==> src/rtl/bin2bcd_seq.sv <==
// bin2bcd_seq: multi-channel sequential binary-to-BCD converter.
// A single shift-and-add-3 engine walks through CHANNELS binary values,
// one input bit per clock, and publishes all results together with a
// one-cycle done pulse. Values that need more than DIGITS decimal digits
// are reported modulo 10^DIGITS with a per-channel overflow flag.
module bin2bcd_seq #(
    parameter int BIN_W    = 8,
    parameter int DIGITS   = 3,
    parameter int CHANNELS = 3
) (
    input  logic                         CLK,
    input  logic                         rst,
    input  logic                         start_valid,
    output logic                         start_ready,
    input  logic [CHANNELS*BIN_W-1:0]    bin_in,
    output logic [CHANNELS*DIGITS*4-1:0] bcd_out,
    output logic [CHANNELS-1:0]          overflow,
    output logic                         done,
    output logic                         busy
);

    localparam int BCD_W = DIGITS * 4;
    localparam int CNT_W = (BIN_W > 1) ? $clog2(BIN_W) : 1;
    localparam int CH_W  = (CHANNELS > 1) ? $clog2(CHANNELS) : 1;
    localparam logic [CNT_W-1:0] LAST_BIT  = CNT_W'(BIN_W - 1);
    localparam logic [CH_W-1:0]  LAST_CHAN = CH_W'(CHANNELS - 1);

    typedef enum logic {
        IDLE = 1'b0,
        CONV = 1'b1
    } state_t;

    state_t state_q, state_d;

    // Request shadow and engine state
    logic [CHANNELS*BIN_W-1:0] shadow_q;
    logic [BIN_W-1:0]          bin_sr_q;
    logic [BCD_W-1:0]          acc_q;
    logic                      sticky_q;
    logic [CNT_W-1:0]          bit_cnt_q;
    logic [CH_W-1:0]           chan_q;

    // Per-channel result slots, filled as each channel completes
    logic [CHANNELS*BCD_W-1:0] slots_q;
    logic [CHANNELS-1:0]       ovf_slots_q;

    logic                      accept;
    logic                      chan_end;
    logic                      last_chan;
    logic [BCD_W-1:0]          acc_adj;
    logic [BCD_W-1:0]          acc_shift;
    logic                      carry_out;
    logic [CHANNELS*BCD_W-1:0] slots_d;
    logic [CHANNELS-1:0]       ovf_slots_d;
    logic [BIN_W-1:0]          next_bin;

    // Add 3 to every digit that would reach 10 or more after doubling.
    function automatic logic [BCD_W-1:0] dabble_adjust(input logic [BCD_W-1:0] a);
        logic [BCD_W-1:0] r;
        r = a;
        for (int d = 0; d < DIGITS; d++) begin
            if (a[d*4 +: 4] >= 4'd5) begin
                r[d*4 +: 4] = a[d*4 +: 4] + 4'd3;
            end
        end
        return r;
    endfunction

    // Select one channel of the shadow register with constant slices only.
    function automatic logic [BIN_W-1:0] channel_of(input logic [CHANNELS*BIN_W-1:0] v,
                                                    input logic [CH_W-1:0]           idx);
        logic [BIN_W-1:0] r;
        r = '0;
        for (int c = 0; c < CHANNELS; c++) begin
            if (idx == CH_W'(c)) begin
                r = v[c*BIN_W +: BIN_W];
            end
        end
        return r;
    endfunction

    assign start_ready = (state_q == IDLE);
    assign busy        = (state_q == CONV);
    assign accept      = start_valid && start_ready;
    assign chan_end    = (state_q == CONV) && (bit_cnt_q == LAST_BIT);
    assign last_chan   = (chan_q == LAST_CHAN);

    // One double-dabble step: correct digits, then shift the next binary bit in.
    assign acc_adj   = dabble_adjust(acc_q);
    assign acc_shift = {acc_adj[BCD_W-2:0], bin_sr_q[BIN_W-1]};
    assign carry_out = acc_adj[BCD_W-1];
    assign next_bin  = channel_of(shadow_q, chan_q + 1'b1);

    // Merge the channel finishing this cycle into its result slot.
    always_comb begin
        slots_d     = slots_q;
        ovf_slots_d = ovf_slots_q;
        if (chan_end) begin
            for (int c = 0; c < CHANNELS; c++) begin
                if (chan_q == CH_W'(c)) begin
                    slots_d[c*BCD_W +: BCD_W] = acc_shift;
                    ovf_slots_d[c]            = sticky_q | carry_out;
                end
            end
        end
    end

    // Next-state logic: leave IDLE on accept, return after the last channel.
    always_comb begin
        state_d = state_q;
        case (state_q)
            IDLE:    if (accept) state_d = CONV;
            CONV:    if (chan_end && last_chan) state_d = IDLE;
            default: state_d = IDLE;
        endcase
    end

    // State register.
    always_ff @(posedge CLK) begin
        if (rst) begin
            state_q <= IDLE;
        end else begin
            state_q <= state_d;
        end
    end

    // Conversion engine, result slots and registered outputs.
    always_ff @(posedge CLK) begin
        if (rst) begin
            shadow_q    <= '0;
            bin_sr_q    <= '0;
            acc_q       <= '0;
            sticky_q    <= 1'b0;
            bit_cnt_q   <= '0;
            chan_q      <= '0;
            slots_q     <= '0;
            ovf_slots_q <= '0;
            bcd_out     <= '0;
            overflow    <= '0;
            done        <= 1'b0;
        end else begin
            done <= 1'b0;
            if (accept) begin
                shadow_q  <= bin_in;
                bin_sr_q  <= bin_in[BIN_W-1:0];
                acc_q     <= '0;
                sticky_q  <= 1'b0;
                bit_cnt_q <= '0;
                chan_q    <= '0;
            end else if (state_q == CONV) begin
                slots_q     <= slots_d;
                ovf_slots_q <= ovf_slots_d;
                if (chan_end) begin
                    bit_cnt_q <= '0;
                    acc_q     <= '0;
                    sticky_q  <= 1'b0;
                    if (last_chan) begin
                        bcd_out  <= slots_d;
                        overflow <= ovf_slots_d;
                        done     <= 1'b1;
                    end else begin
                        chan_q   <= chan_q + 1'b1;
                        bin_sr_q <= next_bin;
                    end
                end else begin
                    bit_cnt_q <= bit_cnt_q + 1'b1;
                    acc_q     <= acc_shift;
                    bin_sr_q  <= bin_sr_q << 1;
                    sticky_q  <= sticky_q | carry_out;
                end
            end
        end
    end

endmodule

==> config.mk <==
export PLATFORM = ihp-sg13g2
export DESIGN_NAME = bin2bcd_seq
export DESIGN_NICKNAME = d
export VERILOG_FILES = /design/src/rtl/bin2bcd_seq.sv
export SDC_FILE = /design/constraint.sdc
export NUM_CORES = 1
export LEC_CHECK = 0
export BUFFER_PORTS_ARGS = -buffer_cell sg13g2_buf_2
export CAP_MARGIN = 20
export CORE_AREA = 30 30 143 201
export CTS_BUF_LIST = sg13g2_buf_8
export DETAILED_ROUTE_END_ITERATION = 10
export DIE_AREA = 0 0 173 231
export GPL_TIMING_DRIVEN = 0
export PLACE_DENSITY = 0.75
export SYNTH_ARGS = -nofsm -noshare
export SYNTH_HDL_FRONTEND = slang
export SYNTH_SLANG_ARGS = --single-unit
==> constraint.sdc <==
create_clock -name CLK -period 3.2 [get_ports CLK]
set_input_delay 0.32 -clock CLK [delete_from_list [all_inputs] [get_ports CLK]]
set_output_delay 0.32 -clock CLK [all_outputs]
set_load 0.01 [all_outputs]
==> run_results.csv <==
group,metric,value,unit
run_status,status,"complete, but fails checks",
run_status,violations,"max-fanout violations",
sta,rsz0062_at_grt,"no",
detailed_routing,drc_errors,0,
min_path,min_path_type,"in -> reg",
setup_path,cp_slowest_stage_delay,0.21,ns
detailed_routing,wl_metal2,12.6,mm
clock_tree,clk_latency,0.30,ns
synth,avgSynthCellArea,16.9,µm²
detailed_routing,ant_nets,0,
sta,whs,0.186,ns
detailed_routing,vias,4955,
synth,synth_top_area_frac,0.562,
sta,maxSlewHeadroom,0.873,
synth,synth_ff_type,"dfrbpq_1",
synth,synth_xor_area_frac,0.00854,
die,core_area,19100,µm²
detailed_routing,dr.pass1.iters,5,
setup_path,critPathCaptureType,"flip-flop",
power,switching_share,0.162,
sta,fin_skew,0.0118,ns
clock_tree,cts_root_buffer,"buf_8",
cells_and_area,postLayoutCoreUtil,0.687,
placed_design,dp_cells,823,
setup_path,cp_data_required_time,3.37,ns
die,ios,69,
die,taps,0,
power,p_leak,444,nW
die,fp.dieW,173,µm
grt,antenna_found_initial,0,
setup_path,critPathBufInv,6,
setup_path,crit_arrival,1.83,ns
synth,yosysMostFrequentCell,"dfrbpq_1",
power,ir_worst_vdd,3.51,mV
clock_tree,cts_buffer_depth,3,
clock_tree,htreeDepth,5,
setup_path,cp_slowest_cell,"nor3_1",
cells_and_area,layout-drive-gt1-share,0.177,
sta,drv_slew,0,
power,p_int,3.19,mW
synth,synth-seq-cells,117,
synth,synth-simple-area-share,0.187,
synth,synth_mux_area_frac,0.0286,
detailed_routing,wl_metal4,1.34,mm
grt,grt_overflow,0,
synth,synth.distinct_cells,32,
grt,grt_pass1_wl,34.3,mm
grt,grt_pass1_vias,4860,
power,p_total,3.81,mW
clock_tree,clkSinkCount,117,
power,switchingPower,0.617,mW
placed_design,dp_slack,1.57,ns
grt,grt_use_total,0.0756,
clock_tree,cts_tree,"done",
synth,synth_area_leaders,"dfrbpq_1 (56%), nand2_1 (7.5%), a21oi_1 (7.0%), nor2_1 (4.3%), nor3_1 (3.6%)",
setup_path,cp_top_family,"buffers and inverters",
die,dieArea,40000,µm²
placed_design,dp_hpwl,17.4,mm
setup_path,cp_cell_sequence,"buf_2, buf_1, nor3_1, buf_8, buf_1, buf_4, buf_1, nor3_1, nor2_1",
power,comb_power_share,0.033,
synth,synth_top_area_cell,"dfrbpq_1",
sta,period_minus_slack,1.67,ns
cells_and_area,area_delta_synth_final,28.7,%
cells_and_area,num-fill-cells,966,
placed_design,gp_congestion,0.530,
setup_path,start_kind,"flip-flop",
die,die_h,231,µm
sta,finalCritPeriodShare,0.521,
sta,drv_fanout,1,
synth,syn-instance-count,603,
cells_and_area,final_cells,883,
synth,ys_seq_area_frac,0.562,
sta,hold_violations,0,
detailed_routing,finalWirelength,22.2,mm
clock_tree,cts_inserted_buffers,49,
sta,finalSetupViolCount,0,
power,p_per_area,290,nW/µm²
clock_tree,cts_hold_buf,0,
detailed_routing,dr_wl_metal3,8.24,mm
sta,timing.final.ws_setup,1.53,ns
synth,synth_comb_area_leader,"simple AND/OR/NAND/NOR gates",
setup_path,cp_common_cell,"buf_1",
setup_path,crit_type,"reg -> reg",
synth,synth_common_cells,"dfrbpq_1 (117), nand2_1 (106), a21oi_1 (79)",
setup_path,crit_fanout,8,
power,clkPwrFrac,0.435,
clock_tree,cts-resized-gates,0,
synth,synth-compound-area-share,0.135,
sta,worst_pin_slew,0.317,ns
sta,max_freq,600,MHz
detailed_routing,drt-initial-drc-count,267,
clock_tree,cts_setup_buffers,0,
placed_design,placed_cell_area,11900,µm²
synth,synth_area,10200,µm²
die,row_count,45,
flow_run,maxCapViolations,0,
cells_and_area,fin_area,13100,µm²
grt,grt_max_degree,17,
cells_and_area,nets,901,
cells_and_area,num_antenna_cells,0,
placed_design,port_buffers,66,
synth,yosys_warnings,1,
detailed_routing,avgViaCountPerCell,5.61,
clock_tree,path_clk_slew,0.02,ns
detailed_routing,wl_per_cell,25.1,µm
die,start_util,0.534,
sta,setup_tns,0,ns
power,seq_power_share,0.532,
## routing by layer
metal,part of all wire,vias to the layer above,GRT usage
Metal2,0.57,2236,0.213
Metal5,0.00095,-,0
Metal4,0.060,4,0.00604
Metal3,0.37,165,0.0979
Metal1,-,2550,-
## registers in the layout (all words and copies together), names as in the netlist
register / cells
chan_q: 2
busy: 1
bin_sr_q: 8
bcd_out: 36
slots_q: 24
bit_cnt_q: 3
done: 1
sticky_q: 1
acc_q: 12
shadow_q: 24
overflow: 3
ovf_slots_q: 2
## power groups by stage
stage / Combinational [mW] / Clock [mW] / Sequential [mW]
floorplan: 0.0813 / 0 / 2.03
global placement: 0.112 / 0 / 2.04
detailed placement: 0.123 / 0 / 2.04
CTS: 0.123 / 1.66 / 2.02
global route: 0.141 / 1.74 / 2.02
finish: 0.126 / 1.66 / 2.02
## area by class of cell
class                      instances  area [µm²]  area share
timing repair buffer             104         875      0.0666
buffer                            56         648      0.0493
tie                              117         849      0.0647
clock buffer                      49        1160      0.0880
multi-input combinational        402        3670       0.279
inverter                          27         147      0.0112
clock inverter                    11        59.9     0.00456
sequential                       117        5730       0.436
## worst min-delay path, cell delays in order
cell,delay (ns)
buf_2,0.06
nand2_1,0.03
a21oi_1,0.05
## placed cells by master, fill, tap and decap left out
| cell | netlist | final |
|---|---|---|
| dfrbpq_1 | 117 | 117 |
| tiehi | 1 | 117 |
| nand2_1 | 106 | 106 |
| a21oi_1 | 79 | 79 |
| buf_2 | 12 | 78 |
| buf_1 | 25 | 63 |
| nor2_1 | 61 | 61 |
| buf_8 | 9 | 58 |
| nor3_1 | 40 | 40 |
| o21ai_1 | 40 | 40 |
| inv_1 | 27 | 38 |
| mux2_1 | 15 | 15 |
| a22oi_1 | 12 | 12 |
| buf_4 | 10 | 10 |
| a221oi_1 | 8 | 8 |
| and2_1 | 5 | 5 |
| xnor2_1 | 5 | 5 |
| or4_2 | 5 | 5 |
| nor2b_1 | 4 | 4 |
| nand2b_1 | 3 | 3 |
| or2_1 | 3 | 3 |
| a21o_1 | 3 | 3 |
| nand3_1 | 3 | 3 |
| or2_2 | 2 | 2 |
| nand4_1 | 1 | 1 |
| and4_1 | 1 | 1 |
| or4_1 | 1 | 1 |
| or3_1 | 1 | 1 |
| mux2_2 | 1 | 1 |
| a21oi_2 | 1 | 1 |
| xor2_1 | 1 | 1 |
| nor3_2 | 1 | 1 |
## path summary, 6_finish.rpt
path                          endpoint  slack, ns  depth (start not counted)                startpoint
min reg2reg   bcd_out[31]$_SDFFE_PP0P_       0.28                          2  bcd_out[31]$_SDFFE_PP0P_
max           bcd_out[11]$_SDFFE_PP0P_       1.53                          9    chan_q[0]$_SDFFE_PP0P_
max reg2reg   bcd_out[11]$_SDFFE_PP0P_       1.53                          9    chan_q[0]$_SDFFE_PP0P_
min          shadow_q[20]$_SDFFE_PP0P_       0.19                          3                bin_in[20]
## logic make-up (layout without fill, tap and decap cells)
group / count (synthesis) / in the layout
and+or+nand+nor: 237 / 237
AOI/OAI and AO/OA: 143 / 143
DFF: 117 / 117
buffers and inverters: 83 / 247
muxes: 16 / 16
xor gates and xnor gates: 6 / 6
other: 1 / 117
Power figures use the tool's default switching activity.
